**src/rtl/regfile_dump.sv**
```systemverilog
// Debug read-out engine: walks a wrapping index range of the 32x32 register
// file through one combinational read port and streams {index, value} pairs
// over a valid/ready handshake.
`timescale 1ns/1ps

module regfile_dump #(
    parameter bit SKIP_ZERO = 1'b0
) (
    input  logic        clk,
    input  logic        rst_n,
    input  logic        start,
    input  logic        abort,
    input  logic [4:0]  first_idx,
    input  logic [4:0]  last_idx,
    output logic [4:0]  rd_addr,
    input  logic [31:0] rd_data,
    output logic        out_valid,
    input  logic        out_ready,
    output logic [4:0]  out_idx,
    output logic [31:0] out_data,
    output logic        busy,
    output logic        done
);

    localparam int unsigned IDX_W  = 5;
    localparam int unsigned DATA_W = 32;

    typedef enum logic [1:0] {
        IDLE = 2'd0,
        LOAD = 2'd1,
        SEND = 2'd2,
        DONE = 2'd3
    } state_t;

    state_t             state;
    state_t             nextState;
    logic [IDX_W-1:0]   curIdx;
    logic [IDX_W-1:0]   lastIdx;
    logic [DATA_W-1:0]  dataReg;
    logic [IDX_W-1:0]   idxReg;
    logic               validNext;
    logic               busyNext;
    logic               doneNext;
    logic               skipHit;
    logic               atLast;

    // Index 0 is hard-wired zero; with SKIP_ZERO it is stepped over in LOAD.
    assign skipHit = SKIP_ZERO && (curIdx == IDX_W'(0));
    assign atLast  = (curIdx == lastIdx);

    // State register plus the registered status outputs.
    always_ff @(posedge clk or negedge rst_n) begin
        if (!rst_n) begin
            state     <= IDLE;
            out_valid <= 1'b0;
            busy      <= 1'b0;
            done      <= 1'b0;
        end else begin
            state     <= nextState;
            out_valid <= validNext;
            busy      <= busyNext;
            done      <= doneNext;
        end
    end

    // Next-state logic; abort wins over everything, including start in IDLE.
    always_comb begin
        nextState = state;
        case (state)
            IDLE: begin
                if (start && !abort) nextState = LOAD;
            end
            LOAD: begin
                if (abort)                nextState = IDLE;
                else if (skipHit && atLast) nextState = DONE;
                else if (skipHit)         nextState = LOAD;
                else                      nextState = SEND;
            end
            SEND: begin
                if (abort)                nextState = IDLE;
                else if (out_ready && atLast) nextState = DONE;
                else if (out_ready)       nextState = LOAD;
                else                      nextState = SEND;
            end
            DONE: begin
                nextState = IDLE;
            end
            default: begin
                nextState = IDLE;
            end
        endcase
    end

    // Output decode from the next state so the flops line up with the state.
    always_comb begin
        validNext = 1'b0;
        busyNext  = 1'b0;
        doneNext  = 1'b0;
        if (nextState == SEND) validNext = 1'b1;
        if (nextState != IDLE) busyNext  = 1'b1;
        if (nextState == DONE) doneNext  = 1'b1;
    end

    // Range pointer and captured output word.
    always_ff @(posedge clk or negedge rst_n) begin
        if (!rst_n) begin
            curIdx  <= '0;
            lastIdx <= '0;
            idxReg  <= '0;
            dataReg <= '0;
        end else begin
            case (state)
                IDLE: begin
                    if (start && !abort) begin
                        curIdx  <= first_idx;
                        lastIdx <= last_idx;
                    end
                end
                LOAD: begin
                    if (!abort) begin
                        if (skipHit) begin
                            if (!atLast) curIdx <= curIdx + IDX_W'(1);
                        end else begin
                            idxReg  <= curIdx;
                            dataReg <= rd_data;
                        end
                    end
                end
                SEND: begin
                    if (!abort && out_ready && !atLast) curIdx <= curIdx + IDX_W'(1);
                end
                default: begin
                end
            endcase
        end
    end

    assign rd_addr  = curIdx;
    assign out_idx  = idxReg;
    assign out_data = dataReg;

endmodule

```
**config.mk**
```make
export PLATFORM = ihp-sg13g2
export DESIGN_NAME = regfile_dump
export DESIGN_NICKNAME = d
export VERILOG_FILES = /design/src/rtl/regfile_dump.sv
export SDC_FILE = /design/constraint.sdc
export NUM_CORES = 1
export LEC_CHECK = 0
export BUFFER_PORTS_ARGS = -buffer_cell sg13g2_buf_4
export CORE_MARGIN = 25
export CORE_UTILIZATION = 53
export DETAILED_ROUTE_END_ITERATION = 8
export PLACE_DENSITY = 0.87
export SKIP_LAST_GASP = 1
export SYNTH_ARGS = -nofsm -noshare
export SYNTH_HDL_FRONTEND = slang
export SYNTH_SLANG_ARGS = --single-unit
```
**constraint.sdc**
```tcl
create_clock -name clk -period 2.4 [get_ports clk]
set_input_delay 0.12 -clock clk [delete_from_list [all_inputs] [get_ports clk]]
set_output_delay 0.12 -clock clk [all_outputs]
set_load 0.005 [all_outputs]
```
# Word level (Yosys, flattened, before mapping)
# Index checks and enable logic that the tools add are counted.
# totals
n_memories	0
wordCells	42
ramBits	0
ff_bits	52
out_inout_bits	45
inputBits	47
mem_bits_ro	0
latch_bits	0
# classes
shifts	0
div_mod_pow	0
reduce_logical	12
add_sub_neg	1
n_bitwise	1
n_eq_ne	8
n_mul	0
n_lt_le_gt_ge	0
n_mux	12
# ops
cell	count
$mux 2	5
$mux 5	2
$pmux 5 s2	1
$eq 2x2->1 const B	4
$pmux 2 s4	1
$add 5x1->5 const B	1
$eq 5x5->1	1
$logic_and 1x1->1	4
$ne 2x2->1 const B	2
$reduce_and 2->1	2
$reduce_bool 2->1	2
$mux 1	3
$reduce_and 3->1	1
$eq 2x1->1 const B	1
$logic_not 1->1	2
$logic_not 2->1	1
$not 1->1	1

# Depth between registers and ports, before layout
# Gate-level depths: netlist of the first run.
# depth
word_depth	7
mapped_depth	5

# Least setup slack after synthesis of the first run
# Ideal clock, no wire load.
# synth_path
path_type	register -> register
start	reg curIdx[2] (netlist: rd_addr[2])
end	reg curIdx[1] (netlist: rd_addr[1])
required_ns	2.279
path_stages_with_launch	5
slack_ns	1.380
period_less_slack_ns	1.020
arrival_ns	0.899
path_cell_list	dfrbpq_1 or2_1 a221oi_1 a221oi_1 or3_1
# synth_via
elab_chain_len	5
# synth_rtl
item	line	rtl
start: declaration	37	logic [IDX_W-1:0] curIdx;
start signal: assignment	115	curIdx <= first_idx;
start signal: assignment	122	if (!atLast) curIdx <= curIdx + IDX_W'(1);
start signal: assignment	130	if (!abort && out_ready && !atLast) curIdx <= curIdx + IDX_W'(1);
$eq 5x5->1	49	assign atLast = (curIdx == lastIdx);
$logic_not 1->1	130	
$logic_and 1x1->1	130	
$ne 2x2->1 (no line)	-	
$reduce_and 3->1 (no line)	-	
# Every way passes these cells.
# A chain may end at the register's enable or synchronous reset.

# Worst setup path in the final report of the first run
# layout_path
start	reg state[1]
end	reg dataReg[29] (netlist: out_data[29])
# layout_via
elab_chain_len	2
# layout_rtl
item	line	rtl
start: declaration	35	state_t state;
start signal: assignment	59	state <= nextState;
$eq 2x1->1	112	case (state)
$reduce_and 2->1 (no line)	-	
end signal: assignment	125	dataReg <= rd_data;
end: declaration	39	logic [DATA_W-1:0] dataReg;
# Every way passes these cells.

==> results of run 1 <==
Yosys cell counts, drive strengths merged, types with 3 or more instances:
master  instances
a21oi           4
a221oi          6
and4            3
buf             6
dfrbpq         52
inv             5
mux2           43
nand2          10
nand2b          3
nand3           3
nand4           4
nor2            6
o21ai           5
or3             5
xor2            4
path summary, 6_finish.rpt:
| kind | start | to | slack, ns | cells past startpoint |
|---|---|---|---|---|
| worst max-delay path | state[1]$_DFF_PN0_ | out_data[29]$_DFFE_PN0P_ | 1.06 | 5 |
| worst min-delay path | abort | busy$_DFF_PN0_ | 0.05 | 2 |
| worst max register to register | state[1]$_DFF_PN0_ | out_data[29]$_DFFE_PN0P_ | 1.06 | 5 |
| worst min register to register | out_idx[3]$_DFFE_PN0P_ | out_idx[3]$_DFFE_PN0P_ | 0.32 | 1 |
| max in group asynchronous | rst_n | busy$_DFF_PN0_ | 1.64 | 4 |
| min in group asynchronous | rst_n | lastIdx[2]$_DFFE_PN0P_ | 0.10 | 1 |
report_power, final:
part           internal (W)  switching (W)  total (W)
Combinational      0.000409       0.000226   0.000635
Sequential          0.00149       0.000136    0.00163
Clock              0.000143       0.000178   0.000321
per-layer routing:
layer / global-route usage, % / routed length, microns / vias to the layer above
Metal2: 14.74 / 4379 / 763
Metal3: 11.63 / 4489 / 23
Metal5: 0 / 13 / -
Metal1: - / - / 870
Metal4: 0 / 99 / 2
cell families (layout without fill, tap and decap cells):
group,after synthesis,count (layout)
compound gates,16,16
xor+xnor,4,4
buf+inv,11,124
flops,52,52
mux,43,43
simple gates,42,42
stage by stage:
| step | worst slack (ns) | area [sq um] |
|---|---|---|
| CTS | 1.043 | 5590 |
| finish | 1.060 | 5590 |
| floorplan | 1.380 | 4059 |
| detailed placement | 1.050 | 5438 |
| global placement | 1.119 | 5438 |
| global route | 0.9248 | 5590 |
state kept, by name (all words and copies together) (netlist names):
name       count
busy           1
lastIdx        5
rd_addr        5
out_data      32
out_idx        5
state          2
out_valid      1
done           1
area by class of cell:
cell class / count / area (sq um)
clock buffer: 9 / 130.6
clock inverter: 4 / 21.77
fill: 270 / 1635
inverter: 5 / 27.22
multi-input combinational: 105 / 1432
sequential: 52 / 2547
timing repair buffer: 106 / 1432
==> impl_metrics.py, run 1 <==
metrics = {
    "clocking": {
        "postCtsSetupBuffers": 0,
        "cts_resized": 0,
        "htreeDepth": 3,
        "root_buffer": "buf_4",
        "tritoncts": "built",
        "hold_buffers": 0,
        "cts-buffers-inserted": 9,
        "insertion_delay_ns": 0.22,
        "clock-sinks": 52,
        "path_clk_slew_ns": 0.05,
        "clockBufferDepth": 2,
    },
    "sta": {
        "slew_headroom_pct": 82.46,
        "fmax_mhz": 746.3,
        "rsz0062_at_grt": "false",
        "drv_fanout": 0,
        "slew_violations": 0,
        "finalSetupTns_ns": 0,
        "finalSetupViolations": 0,
        "timing.hold.ws_ns": 0.04564,
        "fin_worst_skew_ns": 0.003756,
        "period_minus_slack_ns": 1.340,
        "worst_slew_pin_slew_ns": 0.4399,
        "hold_violations": 0,
        "period_share_pct": 55.83,
    },
    "status": {
        "status": "finished clean",
    },
    "route": {
        "routed_wl_microns": 8982,
        "drt_iter0_markers": 84,
        "dr.pass1.iters": 4,
        "via_per_inst": 5.900,
        "wl_per_cell_microns": 31.96,
        "drc": 0,
        "vias": 1658,
        "ant_nets": 0,
    },
    "yosys": {
        "yosys_register_bits": 52,
        "postSynthCellCount": 168,
        "synth_top_area_share_pct": 62.76,
        "synth_top_area_cell": "dfrbpq_1",
        "seq_area_frac_synth_pct": 62.76,
        "yosys.area_share.simple_pct": 10.10,
        "synth-compound-area-share_pct": 4.470,
        "synthFlopType": "dfrbpq_1",
        "synthMuxAreaShare_pct": 19.27,
        "yosys_warnings": 1,
        "synth_xor_area_share_pct": 1.430,
        "synth.distinct_cells": 26,
        "avgSynthCellArea_sq_um": 24.16,
        "synthesis.nets": 215,
        "synth_area_leaders": "dfrbpq_1, mux2_1, a221oi_1, nand2_1, or3_1",
        "synth_area_sq_um": 4059,
        "synth_comb_area_leader": "multiplexers",
    },
    "power_and_ir_drop": {
        "power_w": 0.002586,
        "p_per_area_nw_per_um2": 462.6,
        "total_leakage_power_nw": 154.4,
        "vdd_drop_max_uv": 3455,
    },
    "global_route": {
        "grt_pass1_vias": 1817,
        "antenna_found_initial": 0,
        "grt_max_degree": 9,
        "grt_pass1_wl_microns": 13700,
        "grt_use_total_pct": 6.520,
        "grt_overflow": 0,
    },
    "place": {
        "dp_hpwl_microns": 7560,
        "gp_congestion": 0.5544,
        "portBuffers": 91,
        "dp_cells": 268,
    },
    "critical_path": {
        "path_cells": "nand2b_1, nor2_1, buf_1, buf_1, mux2_1",
        "slowest_delay_ns": 0.26,
        "cp_slowest_cell": "nor2_1",
        "critPathMaxFanout": 7,
        "crit_path_frequent_cell": "buf_1",
        "cp_num_buf_inv": 2,
        "path_class": "register to register",
        "setup.worst_path.start_class": "register",
        "cp_data_required_time_ns": 2.51,
        "endpoint_kind": "register",
        "path_delay_family": "simple AND/OR/NAND/NOR gates",
        "arrival_ns": 1.45,
    },
    "final_layout": {
        "final_cell_mix": "buf_4, dfrbpq_1, mux2_1, buf_1",
        "nets": 326,
        "fin_util_pct": 77.37,
        "synthToLayoutAreaGrowth_pct": 37.73,
        "drive_above_1_share_pct": 37.37,
        "final_common_cell": "buf_4",
        "final_cells": 281,
        "n_antenna_cell": 0,
    },
    "die": {
        "num_rows": 22,
        "die-height_microns": 137.5,
        "tap_cells": 0,
        "io_pins": 92,
        "start_util_pct": 56.18,
        "die_area_sq_um": 18910,
        "fp.dieW_microns": 137.5,
        "core_sq_um": 7225,
    },
    "hold_path": {
        "hp-class": "input port to register",
    },
    "flow_run": {
        "cap_violations": 0,
    },
}
Power figures use the tool's default switching activity.
==> run 2: changes to the inputs <==
--- a/config.mk
+++ b/config.mk
@@ -7,9 +7,9 @@
 export LEC_CHECK = 0
 export BUFFER_PORTS_ARGS = -buffer_cell sg13g2_buf_4
 export CORE_MARGIN = 25
-export CORE_UTILIZATION = 53
+export CORE_UTILIZATION = 45
 export DETAILED_ROUTE_END_ITERATION = 8
-export PLACE_DENSITY = 0.87
+export PLACE_DENSITY = 0.79
 export SKIP_LAST_GASP = 1
 export SYNTH_ARGS = -nofsm -noshare
 export SYNTH_HDL_FRONTEND = slang
==> constraint.sdc (replaced) <==
create_clock -name clk -period 1.1 [get_ports clk]
set_input_delay 0.055 -clock clk [delete_from_list [all_inputs] [get_ports clk]]
set_output_delay 0.055 -clock clk [all_outputs]
set_load 0.005 [all_outputs]
==> impl_metrics.py, run 2 (synthesized netlist as in run 1, its figures left out) <==
metrics = {
    "status": {
        "status": "finished clean",
    },
    "die": {
        "io_pins": 92,
        "fp.dieW_microns": 145.0,
        "num_rows": 24,
        "start_util_pct": 47.56,
        "die-height_microns": 145.0,
        "core_sq_um": 8535,
        "tap_cells": 0,
        "die_area_sq_um": 21020,
    },
    "critical_path": {
        "endpoint_kind": "register",
        "cp-startpoint": "state[1]$_DFF_PN0_",
        "setup.worst_path.start_class": "register",
        "path_class": "register to register",
        "slowest_delay_ns": 0.24,
        "endpoint": "out_data[17]$_DFFE_PN0P_",
        "crit_path_frequent_cell": "buf_4",
        "r2r_cells": 5,
        "reg2reg_slack_ns": 0.05,
        "arrival_ns": 1.17,
        "r2r-end": "out_data[17]$_DFFE_PN0P_",
        "cp_data_required_time_ns": 1.22,
        "rr_startpoint": "state[1]$_DFF_PN0_",
        "path_cells": "nand2b_1, nor2_1, buf_4, buf_4, mux2_1",
        "cp_slowest_cell": "dfrbpq_1",
        "critPathMaxFanout": 8,
    },
    "sta": {
        "drv_fanout": 0,
        "slew_headroom_pct": 90.63,
        "slew_violations": 0,
        "rsz0062_at_grt": "true",
        "finalSetupViolations": 0,
        "period_share_pct": 95.41,
        "fmax_mhz": 952.8,
        "finalSetupTns_ns": 0,
        "period_minus_slack_ns": 1.050,
        "fin_worst_skew_ns": 0.004467,
        "worst_slew_pin_slew_ns": 0.2350,
        "hold_violations": 0,
    },
    "final_layout": {
        "drive_above_1_share_pct": 35.06,
        "final_cells": 328,
        "final_common_cell": "buf_4",
        "stdcell_area_sq_um": 6312,
        "largest_reg_flops": 32,
        "nets": 373,
        "fin_util_pct": 73.96,
        "synthToLayoutAreaGrowth_pct": 55.52,
        "n_antenna_cell": 0,
        "final_cell_mix": "buf_4, dfrbpq_1, mux2_1, dlygate4sd3_1, buf_1",
    },
    "clocking": {
        "tritoncts": "built",
        "cts-buffers-inserted": 9,
        "clockBufferDepth": 2,
        "path_clk_slew_ns": 0.05,
        "insertion_delay_ns": 0.23,
        "clock-sinks": 52,
        "root_buffer": "buf_4",
        "htreeDepth": 3,
    },
    "route": {
        "dr_wl_metal3_microns": 4437,
        "via_per_inst": 5.546,
        "vias": 1819,
        "wl_per_cell_microns": 29.87,
        "routed-wl-metal4_microns": 196,
        "drc": 0,
        "dr.pass1.iters": 4,
        "routed.top_layer": "Metal4",
        "wl_metal2_microns": 5164,
        "ant_nets": 0,
        "routed_wl_microns": 9798,
        "drt_iter0_markers": 134,
    },
    "power_and_ir_drop": {
        "total_leakage_power_nw": 205.9,
        "power_w": 0.005815,
        "vdd_drop_max_uv": 6207,
        "p_per_area_nw_per_um2": 921.2,
    },
    "hold_path": {
        "min_path_cells": 2,
        "hp-class": "input port to register",
    },
    "place": {
        "place_area_sq_um": 5579,
        "gp_congestion": 0.5219,
        "dp_cells": 280,
        "portBuffers": 91,
        "dp_hpwl_microns": 7660,
    },
    "global_route": {
        "grt_overflow": 0,
        "grt_pass1_wl_microns": 13840,
        "grt_max_degree": 9,
        "grt_use_total_pct": 6.072,
        "grt_pass1_vias": 1905,
        "antenna_found_initial": 0,
    },
    "flow_run": {
        "cap_violations": 0,
    },
}
## run 2: metal layers
metal,up-vias,track usage [%]
Metal1,965,-
Metal2,822,14.53
Metal3,32,10.22
Metal4,0,0
Metal5,-,0
## run 2: worst min-delay path by stage
stage                      from                  endpoint  slack (ns)
floorplan                 abort            busy$_DFF_PN0_        0.11
global placement          abort            busy$_DFF_PN0_        0.21
detailed placement        abort       out_valid$_DFF_PN0_        0.21
CTS                 rd_data[29]  out_data[29]$_DFFE_PN0P_      0.0001
global route        rd_data[17]  out_data[17]$_DFFE_PN0P_      -0.002
finish              rd_data[10]  out_data[10]$_DFFE_PN0P_        0.02
## run 2: what timing repair did
item / CTS / global route
setup buffers: 0 / 0
hold endpoints to repair: 6 / 31
endpoints found under the setup margin: 0 / 11
hold buffers: 5 / 30
resized for setup: 0 / 3
## run 2: metrics by stage
stage,hold slack [ns],setup slack (ns)
2_1_floorplan,0.1109,0.07981
3_3_place_gp,0.2105,0.09893
3_5_place_dp,0.2145,0.04890
4_1_cts,0.00009988,0.03748
5_1_grt,-0.001573,-0.006592
6_report,0.01739,0.05049
## run 2: critical path: cells and delay by family, from the launching register on
family        cells  cell delay, ns
simple gates      2            0.24
flops             1            0.24
buf+inv           2            0.28
mux               1            0.18
## run 2: power by group
group          internal, W  switching [W]
clock             0.000313       0.000411
combinational      0.00102       0.000580
sequential         0.00326       0.000232
total              0.00459        0.00122
## run 2: final cells by class
type	count	area, sq um
clock buffers	9	130.6
clock inverters	4	21.77
fillers	333	2223
inverters	5	27.22
multi-input cells	105	1432
flip-flops and latches	52	2547
repair buffers	153	2154
==> run 3: changes to the inputs <==
--- a/config.mk
+++ b/config.mk
@@ -5,11 +5,12 @@
 export SDC_FILE = /design/constraint.sdc
 export NUM_CORES = 1
 export LEC_CHECK = 0
+export ABC_AREA = 1
 export BUFFER_PORTS_ARGS = -buffer_cell sg13g2_buf_4
 export CORE_MARGIN = 25
-export CORE_UTILIZATION = 45
+export CORE_UTILIZATION = 40
 export DETAILED_ROUTE_END_ITERATION = 8
-export PLACE_DENSITY = 0.79
+export PLACE_DENSITY = 0.71
 export SKIP_LAST_GASP = 1
 export SYNTH_ARGS = -nofsm -noshare
 export SYNTH_HDL_FRONTEND = slang
==> impl_metrics.py, run 3 <==
metrics = {
    "yosys": {
        "synthesis.nets": 230,
        "postSynthCellCount": 183,
        "yosys_warnings": 1,
        "synth.distinct_cells": 20,
        "synth_top_area_share_pct": 62.96,
        "yosysMostFrequentCell": "dfrbpq_1",
        "avgSynthCellArea_sq_um": 22.11,
        "seq_area_frac_synth_pct": 62.96,
        "yosys_register_bits": 52,
        "synth.top_cells.by_count": "dfrbpq_1, mux2_1, nand2_1, nand3_1, inv_1",
        "synth_top_area_cell": "dfrbpq_1",
        "synth_area_sq_um": 4046,
        "synth_area_leaders": "dfrbpq_1, mux2_1, nand2_1, nand3_1, o21ai_1",
        "synthFlopType": "dfrbpq_1",
    },
    "die": {
        "die-height_microns": 150.6,
        "core_sq_um": 9812,
        "die_area_sq_um": 22670,
        "start_util_pct": 41.24,
        "num_rows": 26,
        "io_pins": 92,
        "tap_cells": 0,
        "fp.dieW_microns": 150.6,
    },
    "route": {
        "drt_iter0_markers": 89,
        "drc": 0,
        "ant_nets": 0,
        "vias": 1669,
        "wl_per_cell_microns": 27.19,
        "dr.pass1.iters": 4,
        "via_per_inst": 5.104,
        "routed_wl_microns": 8892,
    },
    "sta": {
        "drv_fanout": 0,
        "period_minus_slack_ns": 0.9680,
        "rsz0062_at_grt": "false",
        "setup_ws_ns": 0.1320,
        "period_share_pct": 88.00,
        "timing.hold.ws_ns": 0.01521,
        "slew_headroom_pct": 90.22,
        "worst_slew_pin_slew_ns": 0.2452,
        "hold_violations": 0,
        "fin_worst_skew_ns": 0.005157,
        "slew_violations": 0,
        "fmax_mhz": 1033,
        "finalSetupViolations": 0,
        "finalSetupTns_ns": 0,
    },
    "global_route": {
        "grt_use_total_pct": 5.292,
        "grt_overflow": 0,
        "grt_pass1_wl_microns": 12540,
        "antenna_found_initial": 0,
        "grt_pass1_vias": 1774,
        "grt_max_degree": 9,
    },
    "place": {
        "dp_slack_ns": 0.1376,
        "dp_hpwl_microns": 7314,
        "portBuffers": 91,
        "gp_congestion": 0.5083,
    },
    "critical_path": {
        "slowest_delay_ns": 0.24,
        "crit_path_frequent_cell": "nand2_1",
        "r2r-end": "rd_addr[1]$_DFFE_PN0P_",
        "path_class": "register to register",
        "cp_slowest_cell": "dfrbpq_1",
        "path_cells": "xnor2_1, nand2_1, nor2_1, nand2_1, nand2b_2, nand3_1, nand2_1",
        "endpoint_kind": "register",
        "arrival_ns": 1.08,
        "reg2reg_slack_ns": 0.13,
        "endpoint": "rd_addr[1]$_DFFE_PN0P_",
        "cp-startpoint": "rd_addr[2]$_DFFE_PN0P_",
        "setup.worst_path.start_class": "register",
        "cp_data_required_time_ns": 1.21,
        "r2r_cells": 7,
        "rr_startpoint": "rd_addr[2]$_DFFE_PN0P_",
        "critPathMaxFanout": 6,
    },
    "power_and_ir_drop": {
        "p_per_area_nw_per_um2": 944.7,
        "total_leakage_power_nw": 290.9,
        "vdd_drop_max_uv": 11370,
    },
    "hold_path": {
        "hp-class": "input port to register",
    },
    "flow_run": {
        "cap_violations": 0,
    },
    "clocking": {
        "postCtsSetupBuffers": 0,
        "tritoncts": "built",
        "clock-sinks": 52,
        "clockBufferDepth": 2,
        "htreeDepth": 3,
        "root_buffer": "buf_4",
        "cts-buffers-inserted": 9,
        "path_clk_slew_ns": 0.05,
        "insertion_delay_ns": 0.23,
    },
    "status": {
        "status": "finished clean",
    },
    "final_layout": {
        "n_antenna_cell": 0,
        "drive_above_1_share_pct": 36.09,
        "regArea_sq_um": 2549,
        "fillers": 503,
        "final_cell_mix": "buf_4, dfrbpq_1, mux2_1, nand2_1, dlygate4sd3_1",
        "largest_reg_flops": 32,
        "multiInputGateArea_sq_um": 1299,
        "synthToLayoutAreaGrowth_pct": 47.71,
        "final_common_cell": "buf_4",
        "nets": 372,
    },
}
==> run 3: cell types whose count changed after synthesis, moves of 3 or more <==
cell	before	now
nand2_1	9	32
nand3_1	3	17
inv_1	5	12
mux2_1	42	35
a221oi_1	6	0
buf_4	0	5
or3_1	5	0
buf_2	5	1
nand4_1	4	0
o21ai_1	5	9
xor2_1	4	1
==> run 3: logic make-up after synthesis <==
logic type,Yosys count,synth area share [%]
AO/OA/AOI/OAI,14,3.139
XOR/XNOR,2,0.7175
buffers and inverters,20,4.933
flip-flops,52,62.96
multiplexers,36,16.19
AND/OR/NAND/NOR,59,12.06
==> run 3: worst max-delay path, delay by kind of cell (launching register included) <==
| family | cells | cell delay (ns) |
|---|---|---|
| xor+xnor | 1 | 0.13 |
| flops | 1 | 0.24 |
| simple gates | 6 | 0.46 |
==> run 3: timing repair <==
item | CTS | global route
hold endpoints to repair | 1 | 23
resized for setup | 0 | 1
hold buffers | 1 | 23
endpoints found under the setup margin | 0 | 6
==> run 3: worst min-delay path by stage <==
stage	from	to	slack, ns	cells after the start
after global routing	rd_data[29]	out_data[29]$_DFFE_PN0P_	0.0006	2
after floorplan	rst_n	busy$_DFF_PN0_	0.15	0
after global placement	last_idx[0]	lastIdx[0]$_DFFE_PN0P_	0.24	3
after detailed placement	last_idx[0]	lastIdx[0]$_DFFE_PN0P_	0.24	3
final	last_idx[2]	lastIdx[2]$_DFFE_PN0P_	0.02	2
after CTS	rd_data[25]	out_data[25]$_DFFE_PN0P_	0.0007	2
==> run 3: power breakdown <==
part / total, W / internal, W / switching, W
sequential: 0.00354 / 0.00330 / 0.000242
combinational: 0.00139 / 0.000927 / 0.000460
clock: 0.000715 / 0.000313 / 0.000402
==> run 3: layout make-up <==
type	count	share of cell area (%)
timing repair buffer	138	31.85
clock inverter	4	0.3643
sequential	52	42.65
inverter	13	1.214
multi-input combinational	111	21.74
clock buffer	9	2.186
==> run 3: routing by layer <==
layer	track usage, %	routed length (microns)
Metal2	13.38	4856
Metal5	0	0
Metal3	8.369	4007
Metal4	0	27
==> run 3: stage by stage <==
step | total power, W | utilization, % | std cells | instance area [sq um]
after detailed placement | 0.004943 | 55.34 | 290 | 5431
after CTS | 0.005661 | 57.06 | 304 | 5599
after global placement | 0.004917 | 55.34 | 290 | 5431
after floorplan | 0.004012 | - | 183 | 4046
after global routing | 0.005942 | 60.91 | 327 | 5977
final | 0.005646 | 60.91 | 327 | 5977
